File: src/rtl/trie_pkg.sv
// Shared constants and helpers for the 4-bit-trie lookup pipeline.
// Imported by the dispatcher and the stride_find stages.
package trie_pkg;

    localparam int STRIDE_W   = 4;
    localparam int NEXTHOP_W  = 8;
    localparam int DEF_STAGES = 8;
    localparam int DEF_ADDR_W = 32;

    // Stage k consumes the k-th nibble counted from the MSB end.
    function automatic logic [STRIDE_W-1:0] stride_nibble(
        input logic [63:0] addr,
        input int          aw,
        input int          k
    );
        return STRIDE_W'(addr >> (aw - STRIDE_W * (k + 1)));
    endfunction

endpackage

File: src/rtl/lookup_fifo.sv
// Synchronous FIFO with a registered occupancy count.
// Full/empty come from the count only, so there is no same-cycle bypass.
module lookup_fifo #(
    parameter int WIDTH = 40,
    parameter int DEPTH = 16
) (
    input  logic                     clk,
    input  logic                     rst,
    input  logic                     push,
    input  logic                     pop,
    input  logic [WIDTH-1:0]         wdata,
    output logic [WIDTH-1:0]         rdata,
    output logic                     full,
    output logic                     empty,
    output logic [$clog2(DEPTH):0]   count
);

    localparam int AW = $clog2(DEPTH);

    logic [WIDTH-1:0] mem [DEPTH];
    logic [AW-1:0]    wptr;
    logic [AW-1:0]    rptr;
    logic             do_push;
    logic             do_pop;

    assign full    = (count == (AW+1)'(DEPTH));
    assign empty   = (count == '0);
    assign do_push = push && !full;
    assign do_pop  = pop && !empty;
    assign rdata   = mem[rptr];

    always_ff @(posedge clk) begin
        if (do_push) begin
            mem[wptr] <= wdata;
        end
    end

    always_ff @(posedge clk) begin
        if (!rst) begin
            wptr  <= '0;
            rptr  <= '0;
            count <= '0;
        end else begin
            if (do_push) begin
                wptr <= wptr + 1'b1;
            end
            if (do_pop) begin
                rptr <= rptr + 1'b1;
            end
            case ({do_push, do_pop})
                2'b10:   count <= count + 1'b1;
                2'b01:   count <= count - 1'b1;
                default: count <= count;
            endcase
        end
    end

endmodule

File: src/rtl/stride_dispatch.sv
// Trie lookup front end: buffers queries, issues one per cycle and
// skews the address strides so each stage sees its nibble on time.
module stride_dispatch
    import trie_pkg::*;
#(
    parameter int                   STAGES          = DEF_STAGES,
    parameter int                   ADDR_WIDTH      = DEF_ADDR_W,
    parameter int                   TAG_WIDTH       = 8,
    parameter int                   FIFO_DEPTH      = 16,
    parameter int                   STAGE_LAT       = 1,
    parameter logic [NEXTHOP_W-1:0] DEFAULT_NEXTHOP = 8'h00,
    parameter int                   ROOT_ADDR_W     = 7
) (
    input  logic                          clk,
    input  logic                          rst,
    input  logic                          in_valid,
    output logic                          in_ready,
    input  logic [ADDR_WIDTH-1:0]         in_addr,
    input  logic [TAG_WIDTH-1:0]          in_tag,
    input  logic                          issue_en,
    output logic [STRIDE_W*STAGES-1:0]    stride_bus,
    output logic [ROOT_ADDR_W-1:0]        root_addr,
    output logic [NEXTHOP_W-1:0]          nexthop_seed,
    output logic                          issue_valid,
    output logic                          done_valid,
    output logic [TAG_WIDTH-1:0]          done_tag,
    output logic [$clog2(FIFO_DEPTH):0]   fifo_count,
    output logic [31:0]                   issued_total
);

    localparam int EW = ADDR_WIDTH + TAG_WIDTH;
    localparam int DL = STAGES * STAGE_LAT;

    logic [EW-1:0]         head;
    logic [ADDR_WIDTH-1:0] head_addr;
    logic [TAG_WIDTH-1:0]  head_tag;
    logic                  full;
    logic                  empty;
    logic                  pop;

    assign in_ready     = !full;
    assign pop          = issue_en && !empty;
    assign head_addr    = head[EW-1 -: ADDR_WIDTH];
    assign head_tag     = head[TAG_WIDTH-1:0];
    assign root_addr    = '0;
    assign nexthop_seed = DEFAULT_NEXTHOP;

    lookup_fifo #(
        .WIDTH (EW),
        .DEPTH (FIFO_DEPTH)
    ) u_fifo (
        .clk   (clk),
        .rst   (rst),
        .push  (in_valid),
        .pop   (pop),
        .wdata ({in_addr, in_tag}),
        .rdata (head),
        .full  (full),
        .empty (empty),
        .count (fifo_count)
    );

    // Slice k: one launch register plus k*STAGE_LAT skew registers.
    for (genvar k = 0; k < STAGES; k++) begin : g_skew
        localparam int D = k * STAGE_LAT;
        logic [STRIDE_W-1:0] pipe [0:D];

        always_ff @(posedge clk) begin
            if (!rst) begin
                for (int i = 0; i <= D; i++) begin
                    pipe[i] <= '0;
                end
            end else begin
                pipe[0] <= pop ? stride_nibble(64'(head_addr), ADDR_WIDTH, k)
                               : '0;
                for (int i = 1; i <= D; i++) begin
                    pipe[i] <= pipe[i-1];
                end
            end
        end

        assign stride_bus[STRIDE_W*k +: STRIDE_W] = pipe[D];
    end

    logic [DL:0]          vld;
    logic [TAG_WIDTH-1:0] tagd [0:DL];

    always_ff @(posedge clk) begin
        if (!rst) begin
            vld <= '0;
            for (int i = 0; i <= DL; i++) begin
                tagd[i] <= '0;
            end
        end else begin
            vld     <= {vld[DL-1:0], pop};
            tagd[0] <= pop ? head_tag : '0;
            for (int i = 1; i <= DL; i++) begin
                tagd[i] <= tagd[i-1];
            end
        end
    end

    assign issue_valid = vld[0];
    assign done_valid  = vld[DL];
    assign done_tag    = tagd[DL];

    always_ff @(posedge clk) begin
        if (!rst) begin
            issued_total <= '0;
        end else if (pop) begin
            issued_total <= issued_total + 32'd1;
        end
    end

endmodule
File: config.mk
export PLATFORM = ihp-sg13g2
export DESIGN_NAME = stride_dispatch
export DESIGN_NICKNAME = d
export VERILOG_FILES = /design/src/rtl/trie_pkg.sv /design/src/rtl/lookup_fifo.sv /design/src/rtl/stride_dispatch.sv
export SDC_FILE = /design/constraint.sdc
export NUM_CORES = 1
export LEC_CHECK = 0
export ABC_AREA = 1
export BUFFER_PORTS_ARGS = -buffer_cell sg13g2_buf_2
export CAP_MARGIN = 15
export CORE_AREA = 20 20 573 355
export DETAILED_ROUTE_END_ITERATION = 16
export DIE_AREA = 0 0 593 375
export PLACE_DENSITY = 0.54
export SYNTH_ARGS = -nofsm -noshare
export SYNTH_HDL_FRONTEND = slang
export SYNTH_SLANG_ARGS = --single-unit
File: constraint.sdc
create_clock -name clk -period 1.9 [get_ports clk]
set_input_delay 0.095 -clock clk [delete_from_list [all_inputs] [get_ports clk]]
set_output_delay 0.095 -clock clk [all_outputs]
set_load 0.02 [all_outputs]
==> results of run 1 <==
-- power by group --
part | internal [mW] | total, mW | switching, mW
clock network | 13.6 | 19.9 | 6.31
logic | 2.06 | 5.74 | 3.68
registers | 29.0 | 29.6 | 0.640
-- sequential cells by signal, summed over array words and instances (netlist names), named ones only --
| register | flops |
|---|---|
| issued_total | 32 |
| tagd | 72 |
| u_fifo.mem | 640 |
| vld | 9 |
| u_fifo.wptr | 4 |
| g_skew.pipe | 144 |
| u_fifo.count | 5 |
| u_fifo.rptr | 4 |
-- critical path, stage by stage, from the launching register on --
cell and delay [ns]:
sg13g2_dfrbpq_1 0.18, sg13g2_nand2_2 0.06, sg13g2_nor2_2 0.07, sg13g2_nand4_1 0.15, sg13g2_nor3_2 0.14, sg13g2_nand4_1 0.13
sg13g2_nor3_2 0.10, sg13g2_nand4_1 0.11, sg13g2_nor3_1 0.10, sg13g2_nand4_1 0.16, sg13g2_nor3_1 0.12, sg13g2_buf_2 0.15
sg13g2_buf_1 0.10, sg13g2_a21oi_2 0.05, sg13g2_nor2_1 0.06
-- area by class of cell --
type                            instances  area [µm²]
Multi-Input combinational cell       2636       22500
Inverter                              535        2920
Fill cell                           10400       89400
Clock buffer                          178        8070
Sequential cell                       914       44800
Antenna cell                            3        16.3
Tie cell                              929        6740
Timing Repair Buffer                  783        7300
-- cells in the final DEF, fill, tap and decap left out, drive strengths merged --
master and count:
buf 919, nor2b 10, tielo 15, tiehi 914, xor2 1, and2 3
a21oi 342, nand4 10, a221oi 5, a21o 1, xnor2 4, dfrbpq 914
inv 535, nand3b 1, o21ai 922, and3 14, antennanp 3, nor3 49
nand2 849, dlygate4sd3 42, nand2b 79, nand3 242, nor2 104
-- synth_stat cells (all sizes together) --
library cell / number
dfrbpq: 914
nand3b: 1
nor2: 104
and3: 14
a221oi: 5
nand2: 849
nor3: 49
nor2b: 10
tielo: 1
and2: 3
a21oi: 342
inv: 535
tiehi: 1
o21ai: 922
buf: 389
nand2b: 79
xor2: 1
xnor2: 4
a21o: 1
nand4: 10
nand3: 242
-- per-stage QoR --
stage / instance area, µm² / std cells
after CTS: 92100 / 5968
after detailed placement: 83400 / 5749
after floorplan: 79700 / 5403
final: 92300 / 5978
after global placement: 83400 / 5747
after global routing: 92300 / 5975
-- metal layers --
layer   routed length (µm)  track usage, %  vias up  part of all wire [%]
Metal1                   -               -    17200                     -
Metal2               72900            18.2    14100                    48
Metal3               77600            16.7      309                    51
Metal4                1900          0.0350        3                   1.2
Metal5                  10               0        -                0.0066
-- worst paths after layout --
kind                                   startpoint                              end  slack [ns]  cells past startpoint
setup / recovery     issued_total[3]$_SDFFE_PN0P_    issued_total[29]$_SDFFE_PN0P_        0.11                     14
hold / removal                        in_addr[31]     u_fifo.mem[15][39]$_DFFE_PP_        0.12                      4
setup reg to reg     issued_total[3]$_SDFFE_PN0P_    issued_total[29]$_SDFFE_PN0P_        0.11                     14
hold reg to reg   g_skew[2].pipe[0][3]$_SDFF_PN0_  g_skew[2].pipe[0][7]$_SDFF_PN0_        0.25                      2
-- cells by family (layout without fill, tap and decap cells) --
group | after synthesis | after routing
buffers and inverters | 924 | 1496
other | 2 | 932
AND/OR/NAND/NOR | 1361 | 1361
flip-flops | 914 | 914
AO/OA/AOI/OAI | 1270 | 1270
XOR/XNOR | 5 | 5
-- repair_timing --
action                                  in CTS  in global routing
resized for setup                            3                 19
gates cloned                                 0                  0
hold buffers                                41                  1
hold endpoints to repair                   276                  1
setup buffers                                0                  6
endpoints found under the setup margin       7                 62
pin swaps                                    0                  3
==> reports/summary.txt, run 1 <==
Crit. End Element: flop
Setup Crit Path Kind: reg2reg
Synth-to-layout area growth: 26.5%
Combinational family with the most area after synthesis: compound AO/OA/AOI/OAI gates
Number of buffers added by the clock tree synthesis step: 164
Total routed wirelength: 152,000 µm
Post-route total power: 55.3 mW
Slew headroom: 85.0%
Area of the die: 222,000 µm²
Nets: 6,007
Slew @ Worst Pin: 0.377 ns
Crit path time final: 1.79 ns
Maximum buffer depth of the clock tree: 4
H-tree depth reported by CTS: 5
GP Congestion: 0.458
Number of detailed-routing iterations run before antenna repair: 5
Multiplexer share of the synthesized area: 0%
Cell row count: 87
CTS root buffer: sg13g2_buf_16
Maximum number of pins on one net before global-route repair: 17
Post-DP HPWL: 115,000 µm
Worst setup margin: 0.113 ns
Maximum clock skew at final layout: 0.0151 ns
Compound-cell area share of the yosys netlist: 15.8%
Maximum clock frequency: 560 MHz
Wire length per cell after detailed routing: 25.5 µm
Number of global-route vias before repair: 33,000
Antenna-violating nets left: 0
Post-route fraction of the period consumed by the critical path: 94.1%
Register area share after synthesis: 61.4%
Crit Path Max Fanout: 7
Cell count after synthesis: 4,476
Total negative slack: 0 ns
Syn avg cell area: 16.3 µm²
Violations in the final reports: fanout limit
Count of distinct cell types in the synthesized netlist: 28
Later-pin clock latency in the skew report: 0.42 ns
Cell type with the largest total area after synthesis: sg13g2_dfrbpq_1
Total number of tap cells: 0
Per-cell via count in the routed design: 5.29
Core area: 182,000 µm²
CTS tree: done
Global-route wire length before repair: 230,000 µm
Basic-gate share of the synthesized area counting and, or, nand and nor cells: 14.7%
GR Overflow Total: 0
Ys Warns: 4
CTS Sinks: 914
DR iter-0 viols: 1,040
Global-route usage over all layers: 8.73%
Total via count in the routed design: 31,600
Effective utilization at floorplan: 40.2%
Outcome: finished, violations left
Initial antenna violation count: 0
Floorplan die height: 375 µm
Die W: 593 µm
Clock transition at the registers of the reported paths: 0.03 ns
Number of synthesized register bits: 914
Mapped cell area: 73,000 µm²
Worst ir drop on vdd: 0.0212 V
Setup repair after global routing missed its margin: true
Final number of max-transition violations: 0
Cell types occupying the most area after synthesis: sg13g2_dfrbpq_1, sg13g2_o21ai_1, sg13g2_nand2_1, sg13g2_a21oi_1, sg13g2_inv_1
Detailed-route DRC error count: 0
Standby leakage power: 6080 nW
Critical path data required time: 2.18 ns
Data arrival time of the critical path: 2.07 ns
WHS: 0.123 ns
Port Buffers: 123
Share of cells above drive strength 1: 8.38%
Type of origin of the critical path: flop
Yosys top cell area share: 61.4%
Number of max-capacitance violations reported: 0
IO Pins: 139
Fraction of the core area covered by cells at the end of the flow: 50.8%
Setup Viol. Count Final: 0
Synthesized-area fraction occupied by xor and xnor cells: 0.0995%
Pre-CTS setup slack: 0.000591 ns
Hold Violations, Final: 0
Kind of path behind the tightest hold check: in2reg
Power per cell area: 599 nW/µm²
Max-fanout violation count: 1
Note: power is estimated with default switching activity, not from simulation.
==> run 2: changes to the inputs <==
--- a/config.mk
+++ b/config.mk
@@ -5,12 +5,11 @@
 export SDC_FILE = /design/constraint.sdc
 export NUM_CORES = 1
 export LEC_CHECK = 0
-export ABC_AREA = 1
 export BUFFER_PORTS_ARGS = -buffer_cell sg13g2_buf_2
 export CAP_MARGIN = 15
-export CORE_AREA = 20 20 573 355
+export CORE_AREA = 20 20 570 353
 export DETAILED_ROUTE_END_ITERATION = 16
-export DIE_AREA = 0 0 593 375
+export DIE_AREA = 0 0 590 373
 export PLACE_DENSITY = 0.54
 export SYNTH_ARGS = -nofsm -noshare
 export SYNTH_HDL_FRONTEND = slang
==> reports/summary.txt, run 2 <==
DR iter-0 viols: 615 (-41%)
Syn avg cell area: 28.0 µm² (+72%)
Violations in the final reports: fanout limit
Pre-CTS setup slack: 0.0160 ns (+0.0154 ns)
Count of distinct cell types in the synthesized netlist: 37 (+32%)
Max FFs per register: 640 (unchanged)
Data arrival time of the critical path: 2.09 ns (+0.02 ns)
Final Instance Area: 88,400 µm² (-4.2%)
IO Pins: 139 (unchanged)
CP max stage cell: sg13g2_dfrbpq_1
Port Buffers: 123 (unchanged)
Standby leakage power: 6430 nW (+5.8%)
GR Overflow Total: 0 (unchanged)
Worst ir drop on vdd: 0.0124 V (-41%)
Outcome: finished, violations left
Maximum clock frequency: 554 MHz (-0.91%)
Setup Crit Path Kind: reg2reg
Floorplan die height: 373 µm (-0.53%)
Total area of multi-input combinational cells: 22,900 µm² (+2.2%)
Hold Violations, Final: 0 (unchanged)
Mapped cell area: 72,100 µm² (-1.2%)
Number of detailed-routing iterations run before antenna repair: 5 (unchanged)
Setup Viol. Count Final: 0 (unchanged)
Crit path time final: 1.80 ns (+0.0165 ns)
Switching Share: 15.4% (-3.8 points)
Cell row count: 87 (unchanged)
Global-route usage over all layers: 8.02% (-0.71 points)
Power Internal: 43.2 mW (-3.3%)
Post-DP HPWL: 102,000 µm (-11%)
Synth-to-layout area growth: 22.5%
Area of the die: 220,000 µm² (-1.0%)
Crit. End Element: flop
Kind of path behind the tightest hold check: in2reg
Post-route fraction of the period consumed by the critical path: 94.9% (+0.87 points)
Main synth FF type: sg13g2_dfrbpq_1
Total routed wirelength: 137,000 µm (-10%)
Fill cell total of the finished layout: 9,589 (-7.9%)
Cell count after synthesis: 2,577 (-42%)
H-tree depth reported by CTS: 5 (unchanged)
Clock transition at the registers of the reported paths: 0.02 ns (about the same)
CTS Sinks: 914 (unchanged)
Slew headroom: 81.9% (-3.1 points)
Cell type with the largest total area after synthesis: sg13g2_dfrbpq_1
Cell types with the highest counts after synthesis: sg13g2_dfrbpq_1, sg13g2_mux2_1, sg13g2_and2_1, sg13g2_buf_1, sg13g2_mux4_1
Total via count in the routed design: 21,800 (-31%)
CTS tree: done
Share of cells above drive strength 1: 11.8% (+3.4 points)
Post-route total power: 51.0 mW (-7.7%)
Slew @ Worst Pin: 0.454 ns (+0.0774 ns)
Critical path data required time: 2.19 ns (about the same)
WHS: 0.101 ns (-0.0221 ns)
Total number of tap cells: 0 (unchanged)
Number of max-capacitance violations reported: 0 (unchanged)
Effective utilization at floorplan: 39.9% (-0.26 points)
Per-cell via count in the routed design: 5.58 (+5.6%)
Total negative slack: 0 ns (unchanged)
Regs by FF count: u_fifo.mem (640), g_skew.pipe (144), tagd (72)
Maximum number of pins on one net before global-route repair: 17 (unchanged)
Detailed-route DRC error count: 0 (unchanged)
Initial antenna violation count: 2 (+2)
Number of global-route vias before repair: 24,500 (-26%)
Crit Path Max Fanout: 8 (+1)
Setup repair after global routing missed its margin: false
GP Congestion: 0.465 (+1.6%)
Portion of total power attributed to the clock network: 38.9% (+2.8 points)
Core area: 181,000 µm² (-0.52%)
Net switching power figure: 7.86 mW (-26%)
Wire length per cell after detailed routing: 35.0 µm (+37%)
Register area share after synthesis: 62.1% (+0.73 points)
Final number of max-transition violations: 0 (unchanged)
Count leader, synth: sg13g2_dfrbpq_1
Power share of the sequential group: 56.1% (+2.6 points)
Commonest cells after routing, fill and taps aside: sg13g2_dfrbpq_1, sg13g2_tiehi, sg13g2_mux2_1
Global-route wire length before repair: 201,000 µm (-13%)
Crit path cell chain: buf_8, buf_8, buf_1, buf_1, mux4_1, a22oi_1, a21oi_1
Power per cell area: 577 nW/µm² (-3.6%)
Reg area: 44,800 µm² (unchanged)
Maximum buffer depth of the clock tree: 4 (unchanged)
Number of buffers added by the clock tree synthesis step: 164 (unchanged)
Maximum clock skew at final layout: 0.0252 ns (+0.0102 ns)
CTS root buffer: sg13g2_buf_16
Yosys top cell area share: 62.1% (+0.73 points)
Cell types occupying the most area after synthesis: sg13g2_dfrbpq_1, sg13g2_mux2_1, sg13g2_mux4_1, sg13g2_and2_1, sg13g2_buf_16
Critical path's largest stage delay: 0.40 ns (+0.22 ns)
Type of origin of the critical path: flop
Later-pin clock latency in the skew report: 0.42 ns (about the same)
Die W: 590 µm (-0.51%)
Max-fanout violation count: 1 (unchanged)
Combinational share of power: 5.0% (-5.4 points)
Largest reg by FF count: u_fifo.mem
Antenna-violating nets left: 0 (unchanged)
Ys Warns: 4 (unchanged)
Nets: 3,933 (-35%)
Worst setup margin: 0.0964 ns (-0.0165 ns)
Cell Area, Placed: 79,600 µm² (-4.5%)
Number of synthesized register bits: 914 (unchanged)
[run 2: changes by cell type after synthesis, sizes merged, moves of 160 or more]
cell / previous run / this run
o21ai: 922 / 19
nand3: 242 / 19
mux2: 0 / 641
mux4: 0 / 160
inv: 535 / 13
and2: 3 / 195
a21oi: 342 / 58
nand2: 849 / 23
[run 2: metrics by stage]
step,util [%],std cells
2_1_floorplan,-,3504
3_3_place_gp,44.0,3679
3_5_place_dp,44.0,3680
4_1_cts,48.9,3900
5_1_grt,48.9,3903
6_report,48.9,3903
[run 2: power by group through the flow]
stage	combinational, mW	sequential (mW)	clock, mW
floorplan	1.96	28.6	0
global placement	2.45	28.8	0
detailed placement	2.48	28.9	0
CTS	2.56	28.6	20.1
global route	2.81	28.8	20.8
finish	2.56	28.6	19.8
[run 2: timing repair]
| action | in CTS | in global routing |
|---|---|---|
| gates resized for setup | 0 | 2 |
| hold buffers | 42 | 0 |
| endpoints found under the setup margin | 0 | 53 |
| hold endpoints to repair | 262 | 0 |
| setup buffers | 0 | 1 |
[run 2: worst max-delay path: cells and delay by family (launching register included)]
kind | cells | cell delay, ns
flops | 1 | 0.40
mux | 1 | 0.29
compound gates | 2 | 0.21
buf+inv | 4 | 0.75
[run 2: worst paths after layout]
kind                                     endpoint                  start  cells past startpoint  slack (ns)
hold reg to reg            tagd[0][12]$_SDFF_PN0_  tagd[0][4]$_SDFF_PN0_                      1        0.24
hold / removal       u_fifo.count[0]$_SDFFE_PN0P_               in_valid                      5        0.10
setup reg to reg  g_skew[3].pipe[0][2]$_SDFF_PN0_                   flop                      7         0.1
setup / recovery  g_skew[3].pipe[0][2]$_SDFF_PN0_                   flop                      7         0.1
[run 2: cell families (layout without fill, tap and decap cells)]
group	Yosys count	in the layout	synth area share, %
buf+inv	330	727	6.10
mux	801	801	24.6
compound gates	158	158	2.19
other cells	2	931	0.0201
xor+xnor	28	28	0.564
flops	914	914	62.1
simple gates	344	344	4.46
[run 2: cell type report]
type                            instances  area share, %
Multi-Input combinational cell       1331           26.0
Sequential cell                       914           50.7
Antenna cell                            2         0.0123
Tie cell                              929           7.63
Timing Repair Buffer                  536           6.51
Clock buffer                          178           9.14
Inverter                               13         0.0821
[run 2: metal layers]
layer / up-vias / wire [µm] / GRT usage [%] / part of all wire [%]
Metal5: - / 0 / 0 / 0
Metal4: 0 / 1150 / 0.0641 / 0.84
Metal3: 170 / 70700 / 15.3 / 52
Metal2: 9823 / 64700 / 16.7 / 47
Metal1: 11800 / - / - / -
==> run 3: changes to the inputs <==
--- a/config.mk
+++ b/config.mk
@@ -10,7 +10,9 @@
 export CORE_AREA = 20 20 570 353
 export DETAILED_ROUTE_END_ITERATION = 16
 export DIE_AREA = 0 0 590 373
+export GPL_TIMING_DRIVEN = 0
 export PLACE_DENSITY = 0.54
 export SYNTH_ARGS = -nofsm -noshare
 export SYNTH_HDL_FRONTEND = slang
 export SYNTH_SLANG_ARGS = --single-unit
+export TNS_END_PERCENT = 5
==> reports/summary.txt, run 3 (same netlist as run 2, synthesis figures left out) <==
Largest reg by FF count: u_fifo.mem
Reg-to-reg slack, setup: 0.07 ns (-0.02 ns)
Die W: 590 µm (unchanged)
Initial antenna violation count: 0 (-2)
Total via count in the routed design: 22,100 (+1.2%)
Later-pin clock latency in the skew report: 0.42 ns (about the same)
Power per cell area: 566 nW/µm² (-2.0%)
Share of cells above drive strength 1: 13.4% (+1.6 points)
Per-cell via count in the routed design: 5.51 (-1.2%)
Critical path's largest stage delay: 0.28 ns (-0.12 ns)
Post-route total power: 51.2 mW (+0.39%)
Slew headroom: 81.4% (-0.48 points)
IO Pins: 139 (unchanged)
Slew @ Worst Pin: 0.466 ns (+0.0120 ns)
Standby leakage power: 6330 nW (-1.6%)
Worst setup margin: 0.0739 ns (-0.0225 ns)
Port Buffers: 80 (-35%)
Final number of max-transition violations: 0 (unchanged)
Global-route usage over all layers: 9.12% (+1.1 points)
Antenna-violating nets left: 0 (unchanged)
Global-route wire length before repair: 217,000 µm (+7.9%)
Post-route fraction of the period consumed by the critical path: 96.1% (+1.2 points)
Type of origin of the critical path: flop
Effective utilization at floorplan: 39.9% (unchanged)
Nets: 4,031 (+2.5%)
Number of max-capacitance violations reported: 0 (unchanged)
Number of detailed-routing iterations run before antenna repair: 5 (unchanged)
Commonest cells after routing, fill and taps aside: sg13g2_dfrbpq_1, sg13g2_tiehi, sg13g2_mux2_1
Worst Path Buf+Inv: 5 (+1)
Worst ir drop on vdd: 0.0214 V (+72%)
Core area: 181,000 µm² (unchanged)
GR Overflow Total: 0 (unchanged)
Crit. End Element: flop
Cell row count: 87 (unchanged)
DR iter-0 viols: 702 (+14%)
CTS root buffer: sg13g2_buf_16
Detailed-route DRC error count: 0 (unchanged)
Post-DP HPWL: 118,000 µm (+15%)
Outcome: finished, violations left
Setup Viol. Count Final: 0 (unchanged)
Path depth of the worst reg2reg path: 8 (+1)
Pre-CTS setup slack: -0.724 ns (-0.740 ns)
Data arrival time of the critical path: 2.04 ns (-0.05 ns)
Setup repair after global routing missed its margin: true
H-tree depth reported by CTS: 5 (unchanged)
CP max stage cell: sg13g2_buf_2
Clock transition at the registers of the reported paths: 0.02 ns (about the same)
Hold Violations, Final: 0 (unchanged)
End of the critical path: tagd[0][2]$_SDFF_PN0_
Capturing point of the worst reg2reg path: tagd[0][2]$_SDFF_PN0_
Max FFs per register: 640 (unchanged)
Fraction of the core area covered by cells at the end of the flow: 50.1% (+1.2 points)
Violations in the final reports: fanout limit
Max-fanout violation count: 1 (unchanged)
Number of buffers added by the clock tree synthesis step: 164 (unchanged)
Number of diodes: 0 (-2)
CTS Sinks: 914 (unchanged)
Crit path time final: 1.83 ns (+0.0225 ns)
Crit-path leading delay family: buffers and inverters
Maximum clock skew at final layout: 0.0231 ns (-0.00209 ns)
Total routed wirelength: 156,000 µm (+14%)
Maximum clock frequency: 548 MHz (-1.2%)
CTS tree: done
GP Congestion: 0.461 (-0.84%)
Maximum number of pins on one net before global-route repair: 17 (unchanged)
Total number of tap cells: 0 (unchanged)
Area of the die: 220,000 µm² (unchanged)
Depth of the worst hold-timing path: 1 (-4)
Critical path data required time: 2.11 ns (-0.08 ns)
Crit Path Max Fanout: 8 (unchanged)
Floorplan die height: 373 µm (unchanged)
Wire length per cell after detailed routing: 39.0 µm (+12%)
Most used cell along the critical path: sg13g2_buf_1
Fill cell total of the finished layout: 9,573 (-0.17%)
Regs by FF count: u_fifo.mem (640), g_skew.pipe (144), tagd (72)
Kind of path behind the tightest hold check: reg2reg
Crit path cell chain: buf_1, buf_2, buf_1, nor2_2, buf_1, buf_2, a22oi_1, a21oi_2
Synth-to-layout area growth: 25.5%
Maximum buffer depth of the clock tree: 4 (unchanged)
Cell count along the critical path: 8 (+1)
Number of global-route vias before repair: 24,500 (-0.18%)
Setup Crit Path Kind: reg2reg
-- run 3: cell count changes in the layout (fill, tap and decap cells not counted), moves of 2 or more --
cell,previous run,this run
sg13g2_nor2_2,0,2
sg13g2_a21oi_1,57,47
sg13g2_nor2_1,37,35
sg13g2_a21oi_2,1,11
sg13g2_buf_1,223,256
sg13g2_buf_8,53,41
sg13g2_buf_4,14,88
sg13g2_buf_16,182,210
sg13g2_antennanp,2,0
sg13g2_buf_2,200,174
-- run 3: layout make-up --
class	instances	area [µm²]	share of cell area, %
plain buffers	317	4390	4.85
clock buffers	178	8070	8.92
inverters	13	72.6	0.0802
multi-input cells	1331	23000	25.4
flip-flops and latches	914	44800	49.5
tie cells	929	6740	7.45
repair buffers	317	3440	3.80
-- run 3: how the worst min path moves through the flow --
stage	slack, ns	start	endpoint
final	0.25	g_skew[5].pipe[1][2]$_SDFF_PN0_	g_skew[5].pipe[2][2]$_SDFF_PN0_
after global routing	0.20	in_tag[2]	u_fifo.mem[9][2]$_DFFE_PP_
after CTS	0.20	g_skew[5].pipe[1][2]$_SDFF_PN0_	g_skew[5].pipe[2][2]$_SDFF_PN0_
after detailed placement	0.25	tagd[1][2]$_SDFF_PN0_	tagd[1][10]$_SDFF_PN0_
after global placement	0.25	g_skew[3].pipe[1][2]$_SDFF_PN0_	g_skew[3].pipe[2][2]$_SDFF_PN0_
after floorplan	0.25	g_skew[1].pipe[0][0]$_SDFF_PN0_	g_skew[1].pipe[0][4]$_SDFF_PN0_
-- run 3: through the flow --
step,cells,hold slack [ns],instance area [µm²],setup TNS (ns)
2_1_floorplan,3504,0.249,78900,0
3_3_place_gp,3584,0.250,79600,-3.22
3_5_place_dp,3773,0.251,80900,-233.42
4_1_cts,3997,0.201,90200,0
5_1_grt,3999,0.199,90500,-0.00540
6_report,3999,0.248,90500,0
-- run 3: routing by layer --
layer | global-route usage (%) | up-vias | wire length (µm)
Metal4 | 0.0584 | 9 | 1320
Metal2 | 17.9 | 9906 | 69500
Metal5 | 0 | - | 53
Metal3 | 18.4 | 156 | 85200
Metal1 | - | 12000 | -
-- run 3: where the power goes --
part | internal [mW] | switching [mW]
Clock | 13.6 | 6.33
Combinational | 1.49 | 1.18
Sequential | 28.1 | 0.507
-- run 3: worst reg2reg max path, stage by stage (launching register included) --
cell and delay [ns]:
sg13g2_dfrbpq_1 0.16, sg13g2_buf_1 0.15, sg13g2_buf_2 0.13, sg13g2_buf_1 0.15, sg13g2_nor2_2 0.16, sg13g2_buf_1 0.19, sg13g2_buf_2 0.28, sg13g2_a22oi_1 0.14
sg13g2_a21oi_2 0.27
-- run 3: repair_timing --
item                       CTS  global route
setup endpoints to repair  646           175
hold buffers                43             0
gates resized for setup    146            61
setup buffers                3             2
pin swaps                    3             6
hold endpoints to repair   288             0
